`config.mk`:
```
export PLATFORM = asap7
export DESIGN_NAME = cla_nibble_serial_adder
export DESIGN_NICKNAME = d
export VERILOG_FILES = /design/src/rtl/cla_nibble_serial_adder_pkg.sv /design/src/rtl/cla_nibble_serial_adder_cla4.sv /design/src/rtl/cla_nibble_serial_adder.sv
export SDC_FILE = /design/constraint.sdc
export NUM_CORES = 1
export LEC_CHECK = 0
export BUFFER_PORTS_ARGS = -buffer_cell BUFx2_ASAP7_75t_R
export CAP_MARGIN = 20
export CORE_ASPECT_RATIO = 0.6
export CORE_MARGIN = 0.75
export CORE_UTILIZATION = 45
export CORNER = TC
export CTS_CLUSTER_DIAMETER = 40
export DETAILED_ROUTE_END_ITERATION = 10
export PLACE_DENSITY_LB_ADDON = 0.2
export SYNTH_ARGS = -nofsm -noshare
export SYNTH_HDL_FRONTEND = slang
export SYNTH_SLANG_ARGS = --single-unit
```
`constraint.sdc`:
```
# times in ps, capacitances in fF
create_clock -name clk_i -period 348 [get_ports clk_i]
set_input_delay 0 -clock clk_i [delete_from_list [all_inputs] [get_ports clk_i]]
set_output_delay 0 -clock clk_i [all_outputs]
set_load 5 [all_outputs]
```
`src/rtl/cla_nibble_serial_adder_pkg.sv`:
```
// Shared definitions for the nibble-serial CLA adder: slice width and FSM encoding.
package cla_nibble_serial_adder_pkg;

   localparam int unsigned Nibble = 4;

   typedef enum logic [1:0] {
      StIdle = 2'd0,
      StRun  = 2'd1,
      StDone = 2'd2
   } state_e;

endpackage

```
`src/rtl/cla_nibble_serial_adder_cla4.sv`:
```
// cla4: 4-bit carry-lookahead adder slice, purely combinational.
module cla4 (
   input  logic [3:0] a_i,
   input  logic [3:0] b_i,
   input  logic       ci_i,
   output logic [3:0] s_o,
   output logic       co_o
);

   logic [3:0] g;
   logic [3:0] p;
   logic [3:0] c;

   // Generate/propagate terms and flattened lookahead carries
   always_comb begin
      g    = a_i & b_i;
      p    = a_i ^ b_i;
      c[0] = ci_i;
      c[1] = g[0] | (p[0] & ci_i);
      c[2] = g[1] | (p[1] & g[0]) | (p[1] & p[0] & ci_i);
      c[3] = g[2] | (p[2] & g[1]) | (p[2] & p[1] & g[0]) | (p[2] & p[1] & p[0] & ci_i);
      co_o = g[3] | (p[3] & g[2]) | (p[3] & p[2] & g[1]) | (p[3] & p[2] & p[1] & g[0])
           | (p[3] & p[2] & p[1] & p[0] & ci_i);
      s_o  = p ^ c;
   end

endmodule

```
`src/rtl/cla_nibble_serial_adder.sv`:
```
// cla_nibble_serial_adder: Width-bit adder built from one cla4 slice used over Width/4 cycles,
// least-significant nibble first, with a start/busy/done handshake.
// Optional feature: define CLA_SERIAL_OVF_EN to add a registered signed-overflow output ovf_o.
module cla_nibble_serial_adder
   import cla_nibble_serial_adder_pkg::*;
#(
   parameter int unsigned Width = 32
) (
   input  logic             clk_i,
   input  logic             rst_i,
   input  logic             start_i,
   input  logic [Width-1:0] a_i,
   input  logic [Width-1:0] b_i,
   input  logic             ci_i,
   output logic             busy_o,
   output logic             done_o,
   output logic [Width-1:0] s_o,
   output logic             co_o
`ifdef CLA_SERIAL_OVF_EN
   ,
   output logic             ovf_o
`endif
);

   localparam int unsigned NumNib = Width / Nibble;
   localparam int unsigned IdxW   = $clog2(NumNib);
   localparam logic [IdxW-1:0] LastIdx = IdxW'(NumNib - 1);

   state_e            state_q, state_d;
   logic [IdxW-1:0]   idx_q;
   logic [Width-1:0]  a_q, b_q;
   logic              carry_q;
   logic [Width-1:0]  part_q, part_d;
   logic [Width-1:0]  s_q;
   logic              co_q;

   logic              accept;
   logic              last;
   logic [Nibble-1:0] nib_a, nib_b, nib_s;
   logic              nib_co;

   // Handshake decode: a new request is taken whenever the engine is not mid-run
   always_comb begin
      accept = start_i && ((state_q == StIdle) || (state_q == StDone));
      last   = (state_q == StRun) && (idx_q == LastIdx);
      nib_a  = a_q[Nibble*idx_q +: Nibble];
      nib_b  = b_q[Nibble*idx_q +: Nibble];
   end

   cla4 u_cla4 (
      .a_i  (nib_a),
      .b_i  (nib_b),
      .ci_i (carry_q),
      .s_o  (nib_s),
      .co_o (nib_co)
   );

   // Merge the current slice result into the partial sum
   always_comb begin
      part_d = part_q;
      part_d[Nibble*idx_q +: Nibble] = nib_s;
   end

   // FSM state register
   always_ff @(posedge clk_i or posedge rst_i) begin
      if (rst_i) begin
         state_q <= StIdle;
      end else begin
         state_q <= state_d;
      end
   end

   // FSM next-state logic
   always_comb begin
      state_d = state_q;
      unique case (state_q)
         StIdle:  if (accept) state_d = StRun;
         StRun:   if (last) state_d = StDone;
         StDone:  state_d = start_i ? StRun : StIdle;
         default: state_d = StIdle;
      endcase
   end

   // FSM outputs
   always_comb begin
      busy_o = (state_q == StRun);
      done_o = (state_q == StDone);
   end

   // Datapath: operand capture, per-nibble accumulation, result update on completion only
   always_ff @(posedge clk_i or posedge rst_i) begin
      if (rst_i) begin
         a_q     <= '0;
         b_q     <= '0;
         carry_q <= 1'b0;
         idx_q   <= '0;
         part_q  <= '0;
         s_q     <= '0;
         co_q    <= 1'b0;
      end else begin
         if (accept) begin
            a_q     <= a_i;
            b_q     <= b_i;
            carry_q <= ci_i;
            idx_q   <= '0;
            part_q  <= '0;
         end else if (state_q == StRun) begin
            part_q  <= part_d;
            carry_q <= nib_co;
            idx_q   <= idx_q + IdxW'(1);
         end
         if (last) begin
            s_q  <= part_d;
            co_q <= nib_co;
         end
      end
   end

`ifdef CLA_SERIAL_OVF_EN
   logic ovf_q;

   // Signed overflow: carry into the MSB (recovered from the top slice) xor carry out of it
   always_ff @(posedge clk_i or posedge rst_i) begin
      if (rst_i) begin
         ovf_q <= 1'b0;
      end else if (last) begin
         ovf_q <= nib_a[Nibble-1] ^ nib_b[Nibble-1] ^ nib_s[Nibble-1] ^ nib_co;
      end
   end

   assign ovf_o = ovf_q;
`endif

   assign s_o  = s_q;
   assign co_o = co_q;

endmodule

```
==> summary.md, run 1 <==
| Metric | Value |
|---|---|
| Max clock buf depth | 2 |
| Asr flop ratio synth | 100% |
| Max-cap viol count | 0 |
| ANT cells | 0 |
| IR drop worst, VDD | 7.73 mV |
| Final Critical Period | 370 ps |
| Ports | 103 |
| Post-synth cell types | 40 |
| Initial DRC count | 234 |
| Mapped cell area | 92.0 um2 |
| Detailed-route via count | 8072 |
| Startpoint Class | register |
| Setup WS pre-CTS | -28.6 ps |
| Placed cell area | 109 um2 |
| Clock Power Share | 14.8% |
| FF+latch count, synth | 131 |
| Worst reg2reg path startpoint | idx_q[1]$_DFFE_PP0P_ |
| Total track usage | 11.0% |
| RSZ-0062 raised after global routing | true |
| Worst Path Arrival | 434 ps |
| Reg-to-Reg End | part_q[19]$_DFFE_PP0P_ |
| Post-layout util | 67.4% |
| Failing checks | negative setup slack |
| Detail Placement HPWL | 1.48 mm |
| WHS Endpoint | a_q[22]$_DFFE_PP0P_ |
| Buf/Inv on CP | 2 |
| Clock skew | 5.25 ps |
| Peak fanout along the critical path | 14 |
| Yosys top cell by area | DFFASRHQNx1 |
| DIE HEIGHT | 12.6 um |
| Vias in the first global route | 7251 |
| Clk root buf | BUFx4 |
| CP max-delay cell | DFFASRHQNx1 |
| First-pass DRT Iterations | 4 |
| Largest delay share family, worst path | compound AO/OA/AOI/OAI gates |
| Hold_sp | a_i[22] |
| Sequential share of power | 27.9% |
| Pint | 1.87 mW |
| Worst hold path type | in -> reg |
| Fraction of layout cells with a size suffix above 1 | 53.8% |
| Vias per cell | 6.62 |
| Clk sinks | 131 |
| Final non-filler cell total | 1219 |
| Total gr overflow | 0 |
| CTS tree | built |
| Fmax | 2700 MHz |
| H-tree depth | 4 |
| Final worst slack | -22.4 ps |
| Switching power total | 1.12 mW |
| Hold Slack | 5.18 ps |
| Power per Cell Area | 22300 mW/mm2 |
| Worst-skew pair later-pin latency | 85 ps |
| Synth top area cells | DFFASRHQNx1 (54%), OA21x2 (9.7%), NAND2x1 (6.4%) |
| Worst path max stage delay | 62 ps |
| Total core area | 199 um2 |
| Sw Ratio | 37.6% |
| Worst Setup End Kind | register |
| DRC Markers | 0 |
| Top-count cell post-synth | DFFASRHQNx1 |
| Period utilization | 106% |
| Top cell type's share of synthesized area | 54.0% |
| Slew HR | 32.1% |
| Global-route wire length before repair | 3.58 mm |
| Final nets | 1196 |
| Reg2reg setup slack | -22 ps |
| Die width | 20.0 um |
| Slew Viols, Final | 0 |
| WS Path Type | reg -> reg |
| Final antenna-violating net count | 0 |
| Area grow syn2layout | 45.7% |
| Port Buffers | 102 |
| Die Area | 251 um2 |
| Cells after synthesis | 600 |
| Largest net degree at the start of global routing | 83 |
| Setup tns final | -494 ps |
| Wire length per cell | 1.93 um |
| Row count | 40 |
| Slew @ Worst Pin | 217 ps |
| Hold path depth | 6 |
| Sequential share of the synthesized area | 54.0% |
| Cell Count Post-Placement | 924 |
| Final setup viols | 34 |
| WL final | 2.35 mm |
| Most common library cells after synthesis | DFFASRHQNx1 (131), OA21x2 (87), INVx1 (83) |
| Status | complete, but fails checks |
| Routability cong. | 0.597 |
| Post-synth top flop | DFFASRHQNx1 |
| CP most frequent cell | MAJx2 |
| Leakage power | 99.1 nW |
| Final Power | 2.99 mW |
| Clock transition at path regs | 16 ps |
| Starting Density | 46.2% |
| Yosys warns | 1 |
| CTS Buf Count | 17 |
| Syn avg cell area | 0.153 um2 |
| CP cell instances | BUFx3 -> BUFx12f -> NOR2x2 -> AO21x1 -> AO222x2 -> OA21x2 -> MAJx2 -> MAJx2 -> XNOR2x1 -> AO32x2 |
| Final Instance Area | 134 um2 |
| Worst EP required | 412 ps |
| Comb pwr share | 57.3% |
| FF-to-FF path depth | 10 |
| Final Hold Viols | 0 |
| Fillers | 923 |
==> power by group through the flow <==
stage	clock network [mW]	registers, mW	logic, mW
3_3_place_gp	0	0.839	1.46
6_report	0.443	0.835	1.71
3_5_place_dp	0	0.839	1.48
5_1_grt	0.462	0.844	1.78
2_1_floorplan	0	0.826	1.15
4_1_cts	0.444	0.833	1.67
==> repair_timing <==
action / in CTS / in global routing
setup buffers: 8 / 2
hold buffers: 194 / 60
cloned: 1 / 0
pin swaps: 23 / 14
endpoints found under the hold margin: 134 / 55
setup endpoints to repair: 34 / 34
==> worst reg2reg max path: stages, from the launching register on <==
cell and delay (ps):
DFFASRHQNx1 62, BUFx3 29, BUFx12f 24, NOR2x2 13, AO21x1 24, AO222x2 41, OA21x2 28, MAJx2 31
MAJx2 31, XNOR2x1 31, AO32x2 37
==> sequential cells by signal, indices dropped and copies added (netlist names) <==
register	flops
a_q	32
b_q	32
s_o	32
part_q	28
idx_q	3
state_q	2
carry_q	1
co_o	1
==> worst max path at each step <==
stage,start,end,cells after the start
global placement,idx_q[0]$_DFFE_PP0P_,part_q[15]$_DFFE_PP0P_,10
global route,idx_q[1]$_DFFE_PP0P_,part_q[23]$_DFFE_PP0P_,10
detailed placement,idx_q[0]$_DFFE_PP0P_,part_q[19]$_DFFE_PP0P_,10
finish,idx_q[1]$_DFFE_PP0P_,part_q[19]$_DFFE_PP0P_,10
CTS,idx_q[1]$_DFFE_PP0P_,part_q[11]$_DFFE_PP0P_,10
floorplan,idx_q[1]$_DFFE_PP0P_,part_q[15]$_DFFE_PP0P_,9
==> logic make-up after synthesis <==
| logic type | count (synthesis) | synth area share (%) |
|---|---|---|
| fa+ha+maj | 5 | 0.809 |
| flops | 131 | 54.0 |
| buf+inv | 123 | 7.77 |
| xor+xnor | 6 | 1.06 |
| compound gates | 182 | 21.4 |
| other cells | 1 | 0.0476 |
| simple gates | 152 | 14.9 |
==> metal layers <==
layer  wire length [um]  vias up  track usage (%)
M1                    -     2934                -
M2                  877     4394             27.8
M3                 1140      659             20.7
M4                  282       85             3.15
M5                   56        0             2.71
M6                    0        0                0
M7                    0        -                0
==> area by class of cell <==
cell class              instances  area (um2)  area share [%]
multi-input cells             345        35.5            26.5
well taps                      80        2.33            1.74
inverters                      85        3.85            2.87
clock inverters                 3       0.219           0.163
tie cells                     131        5.73            4.28
flip-flops and latches        131        49.7            37.1
clock buffers                  28        4.71            3.51
repair buffers                416        32.0            23.9
==> placed cells by master (no fill, tap or decap), types with 13 or more instances in the layout <==
cell	count
OA21x2	87
OR2x2	13
DFFASRHQNx1	131
OR3x1	21
BUFx2	361
AO32x1	26
BUFx10	17
AND2x2	22
INVx1	82
AO21x1	37
BUFx3	50
NAND2x1	66
TIEHIx1	131
No activity file was read; power rests on OpenSTA's default activity.
==> run 2: changes to the inputs <==
- TNS_END_PERCENT: unset -> 20
==> run 2 against run 1 <==
Net effect: the run still ends with negative setup slack unresolved; register-to-register slack improved by 2 ps; combinational power about the same; sequential share of layout area hardly changed; cell count about the same; non-clock buffer count down 1; clock power hardly changed; hold slack improved by 0.49 ps; global-route usage about the same; design area shrank 0.13%; sequential cell count unchanged; total power fell by 0.61%; clock skew hardly changed; critical path type unchanged; critical endpoint is now part_q[15]$_DFFE_PP0P_.
==> summary.md, run 2 (synthesis gave the netlist of run 1 again) <==
| Metric | Value |
|---|---|
| Status | complete, but fails checks |
| Failing checks | negative setup slack |
| WL M4 | 283 um |
| Clk root buf | BUFx4 |
| Period utilization | 106% |
| Slew @ Worst Pin | 207 ps |
| Hold path depth | 6 |
| Largest delay share family, worst path | compound AO/OA/AOI/OAI gates |
| Final nets | 1195 |
| RSZ-0062 raised after global routing | true |
| DRC Markers | 0 |
| CP max-delay cell | DFFASRHQNx1 |
| Slew HR | 35.3% |
| M2 WL | 874 um |
| Total core area | 199 um2 |
| Detail Placement HPWL | 1.48 mm |
| Starting Density | 46.2% |
| Worst Path Arrival | 432 ps |
| Largest net degree at the start of global routing | 83 |
| Final Critical Period | 369 ps |
| Final Power | 2.97 mW |
| Power per Cell Area | 22200 mW/mm2 |
| Clock transition at path regs | 14 ps |
| Ports | 103 |
| Total gr overflow | 0 |
| Post-layout util | 67.3% |
| Area grow syn2layout | 45.6% |
| Total track usage | 11.0% |
| Global-route wire length before repair | 3.57 mm |
| Detailed-route via count | 8069 |
| Die Area | 251 um2 |
| Peak fanout along the critical path | 14 |
| Worst-skew pair later-pin latency | 85 ps |
| DIE HEIGHT | 12.6 um |
| WL final | 2.35 mm |
| H-tree depth | 4 |
| Final setup viols | 33 |
| Wire length per cell | 1.93 um |
| Worst Setup End Kind | register |
| Buf/Inv on CP | 2 |
| Routability cong. | 0.597 |
| Fmax | 2710 MHz |
| Vias in the first global route | 7247 |
| Slew Viols, Final | 0 |
| Row count | 40 |
| CP most frequent cell | MAJx2 |
| ANT cells | 0 |
| WP depth | 10 |
| Final Instance Area | 134 um2 |
| CTS tree | built |
| Startpoint Class | register |
| Final Hold Viols | 0 |
| Placed cell area | 109 um2 |
| CP cell instances | BUFx3 -> BUFx12f -> NOR2x2 -> AO21x1 -> AO222x2 -> OA21x2 -> MAJx2 -> MAJx2 -> XNOR2x1 -> AO32x2 |
| Final worst slack | -20.8 ps |
| Cell Count Post-Placement | 924 |
| Clock skew | 5.26 ps |
| Initial DRC count | 256 |
| Final non-filler cell total | 1218 |
| Commonest non-fill, non-tap cells in the layout | BUFx2 (361), DFFASRHQNx1 (131), TIEHIx1 (131) |
| Max clock buf depth | 2 |
| Die width | 20.0 um |
| WS Path Type | reg -> reg |
| First-pass DRT Iterations | 4 |
| Fillers | 926 |
| Port Buffers | 102 |
| Worst path max stage delay | 62 ps |
| Max-cap viol count | 0 |
| CTS Buf Count | 17 |
| Worst EP required | 412 ps |
| Worst hold path type | in -> reg |
| FF-to-FF path depth | 10 |
| IR drop worst, VDD | 7.66 mV |
| Leakage power | 98.8 nW |
| Clk sinks | 131 |
| Vias per cell | 6.62 |
| Reg2reg setup slack | -21 ps |
| Final antenna-violating net count | 0 |
| Commonest non-fill, non-tap cell in the layout | BUFx2 |
| Setup tns final | -437 ps |
| Total length of routed M3 wires | 1.14 mm |
| Fraction of layout cells with a size suffix above 1 | 53.7% |
[run 2: changes by cell type in the layout (fill, tap and decap cells not counted), sizes merged]
cell / previous run / this run
BUF: 444 / 443
[run 2: per-stage QoR]
stage / hold slack (ps) / worst slack [ps]
after floorplan: 10.7 / -25.4
after global placement: 27.2 / -23.1
after detailed placement: 27.2 / -28.6
after CTS: -45.7 / -20.2
after global routing: 0.850 / -29.2
final: 5.67 / -20.8
[run 2: layer usage]
metal / GRT usage, % / part of all wire, %
M2: 27.8 / 37
M3: 20.6 / 48
M4: 3.15 / 12
M5: 2.74 / 2.3
M6: 0 / 0
M7: 0 / 0
[run 2: what timing repair did]
action | in CTS | in global routing
endpoints found under the setup margin | 34 | 34
gates cloned | 1 | 0
setup buffers | 7 | 2
pin swaps | 16 | 14
hold buffers | 194 | 60
endpoints found under the hold margin | 134 | 55
[run 2: path summary, 6_finish.rpt]
check,start,to
setup / recovery,idx_q[1]$_DFFE_PP0P_,part_q[15]$_DFFE_PP0P_
hold / removal,a_i[13],a_q[13]$_DFFE_PP0P_
setup reg to reg,idx_q[1]$_DFFE_PP0P_,part_q[15]$_DFFE_PP0P_
hold reg to reg,s_o[14]$_DFFE_PP0P_,s_o[14]$_DFFE_PP0P_
max in group asynchronous,rst_i,s_o[30]$_DFFE_PP0P_
min in group asynchronous,rst_i,b_q[0]$_DFFE_PP0P_
[run 2: area by class of cell]
type | count | area [um2] | share of cell area (%)
clock inverters | 3 | 0.219 | 0.163
inverters | 85 | 3.85 | 2.88
well taps | 80 | 2.33 | 1.74
multi-input cells | 345 | 35.5 | 26.5
repair buffers | 415 | 31.9 | 23.8
flip-flops and latches | 131 | 49.7 | 37.1
tie cells | 131 | 5.73 | 4.28
clock buffers | 28 | 4.71 | 3.52
[run 2: where the power goes]
part           switching [mW]  total [mW]  internal (mW)
combinational           0.829        1.69          0.865
clock                   0.173       0.443          0.270
sequential              0.112       0.835          0.722
[run 2: worst reg2reg max path, stage delays in order, from the launching register on]
cell	delay (ps)
DFFASRHQNx1	62
BUFx3	29
BUFx12f	24
NOR2x2	12
AO21x1	24
AO222x2	41
OA21x2	28
MAJx2	31
MAJx2	31
XNOR2x1	31
AO32x2	37
==> run 3: changes to the inputs <==
- GPL_TIMING_DRIVEN: unset -> 0
==> run 3 against run 2 <==
Net effect: the flow still finishes with violations (negative setup slack); cell count up 0.25%; total power up 0.91%; clock-buffer cell count down 5; maximum frequency down 6.0%; non-clock buffer count up 2; combinational power about the same; global-route usage up 0.53 points; utilization up 0.70 points; die area unchanged; critical endpoint unchanged.
==> summary.md, run 3 (synthesis gave the netlist of run 1 again) <==
| Metric | Value |
|---|---|
| Failing checks | negative setup slack |
| Slew Viols, Final | 0 |
| Placed cell area | 108 um2 |
| Slew HR | 62.3% |
| Commonest non-fill, non-tap cells in the layout | BUFx2 (382), DFFASRHQNx1 (131), TIEHIx1 (131) |
| Status | complete, but fails checks |
| Area grow syn2layout | 47.1% |
| Max clock buf depth | 2 |
| Total gr overflow | 0 |
| Vias per cell | 6.73 |
| Clk sinks | 131 |
| Slew @ Worst Pin | 121 ps |
| Power per Cell Area | 22200 mW/mm2 |
| CTS Buf Count | 17 |
| CTS tree | built |
| Fillers | 943 |
| Commonest non-fill, non-tap cell in the layout | BUFx2 |
| Clock skew | 5.90 ps |
| Port Buffers | 102 |
| WS Path Type | reg -> reg |
| Initial DRC count | 243 |
| RSZ-0062 raised after global routing | true |
| Final worst slack | -44.2 ps |
| Fraction of layout cells with a size suffix above 1 | 54.0% |
| H-tree depth | 4 |
| Hold Slack | 4.28 ps |
| Starting Density | 46.2% |
| Detailed-route via count | 8219 |
| Wire length per cell | 2.03 um |
| DRC Markers | 0 |
| Final setup viols | 34 |
| Row count | 40 |
| Clk root buf | BUFx4 |
| Startpoint Class | register |
| Global-route wire length before repair | 3.69 mm |
| Die width | 20.0 um |
| Total track usage | 11.5% |
| Final Hold Viols | 0 |
| Clock transition at path regs | 16 ps |
| Total core area | 199 um2 |
| Worst-skew pair later-pin latency | 85 ps |
| Leakage power | 101 nW |
| Max-cap viol count | 0 |
| DIE HEIGHT | 12.6 um |
| Final Instance Area | 135 um2 |
| IR drop worst, VDD | 8.93 mV |
| Peak fanout along the critical path | 8 |
| Period utilization | 113% |
| Final nets | 1197 |
| Routability cong. | 0.563 |
| Final Critical Period | 392 ps |
| Worst EP required | 412 ps |
| WL final | 2.47 mm |
| Largest net degree at the start of global routing | 61 |
| Final antenna-violating net count | 0 |
| Vias in the first global route | 7372 |
| Die Area | 251 um2 |
| Worst hold path type | in -> reg |
| Ports | 103 |
| Fmax | 2550 MHz |
| First-pass DRT Iterations | 3 |
| ANT cells | 0 |
| Worst Setup End Kind | register |
| Worst Path Arrival | 456 ps |
| Detail Placement HPWL | 1.62 mm |
run 3: final timing paths:
kind	slack, ps	startpoint	end	depth (start not counted)
setup / recovery	-44	idx_q[0]$_DFFE_PP0P_	part_q[15]$_DFFE_PP0P_	10
hold / removal	4	b_i[13]	b_q[13]$_DFFE_PP0P_	6
setup reg to reg	-44	idx_q[0]$_DFFE_PP0P_	part_q[15]$_DFFE_PP0P_	10
hold reg to reg	58	s_o[13]$_DFFE_PP0P_	s_o[13]$_DFFE_PP0P_	1
max in group asynchronous	222	rst_i	a_q[0]$_DFFE_PP0P_	8
min in group asynchronous	14	rst_i	b_q[13]$_DFFE_PP0P_	7
run 3: where the power goes:
part | internal, mW | switching (mW) | total, mW
Clock | 0.273 | 0.193 | 0.467
Sequential | 0.722 | 0.108 | 0.830
Combinational | 0.856 | 0.848 | 1.70
run 3: metrics by stage:
step / worst slack [ps] / power, mW / util, % / TNS [ps] / cells
final: -44.2 / 3.00 / 68.0 / -871 / 1221
after global placement: -67.1 / 2.23 / 54.1 / -2076 / 912
after global routing: -50.6 / 3.09 / 68.0 / -1132 / 1221
after CTS: -38.2 / 2.96 / 65.7 / -664 / 1160
after detailed placement: -70.2 / 2.25 / 54.5 / -2306 / 914
after floorplan: -25.4 / 1.98 / - / -364 / 730
run 3: metal layers:
metal  vias up  wire, um  GRT usage, %
M6           0         0             0
M2        4476       901          28.8
M7           -         0             0
M1        2937         -             -
M3         732      1160          21.7
M5           0        53          2.58
M4          74       364          3.82
run 3: repair_timing:
| action | in CTS | in global routing |
|---|---|---|
| hold buffers | 194 | 61 |
| setup endpoints to repair | 57 | 38 |
| gates cloned | 1 | 0 |
| resized for setup | 30 | 2 |
| hold endpoints to repair | 221 | 82 |
| setup buffers | 19 | 0 |
| pin swaps | 27 | 7 |
run 3: critical path: stages (launching register included):
cell	delay, ps
DFFASRHQNx1	65
BUFx12	34
BUFx12f	19
AND3x4	25
AO222x2	41
AOI211x1	25
MAJx2	30
MAJx2	27
MAJx2	29
XNOR2x1	36
AO32x2	36
run 3: final cells by class:
class                           count  area [um2]  share of cell area (%)
Inverter                           85        3.86                    2.86
Sequential cell                   131        49.7                    36.7
Tap cell                           80        2.33                    1.72
Multi-Input combinational cell    345        35.6                    26.3
Buffer                             38        3.73                    2.76
Tie cell                          131        5.73                    4.24
Clock inverter                      9       0.802                   0.593
Clock buffer                       23        4.43                    3.28
Timing Repair Buffer              379        29.1                    21.5
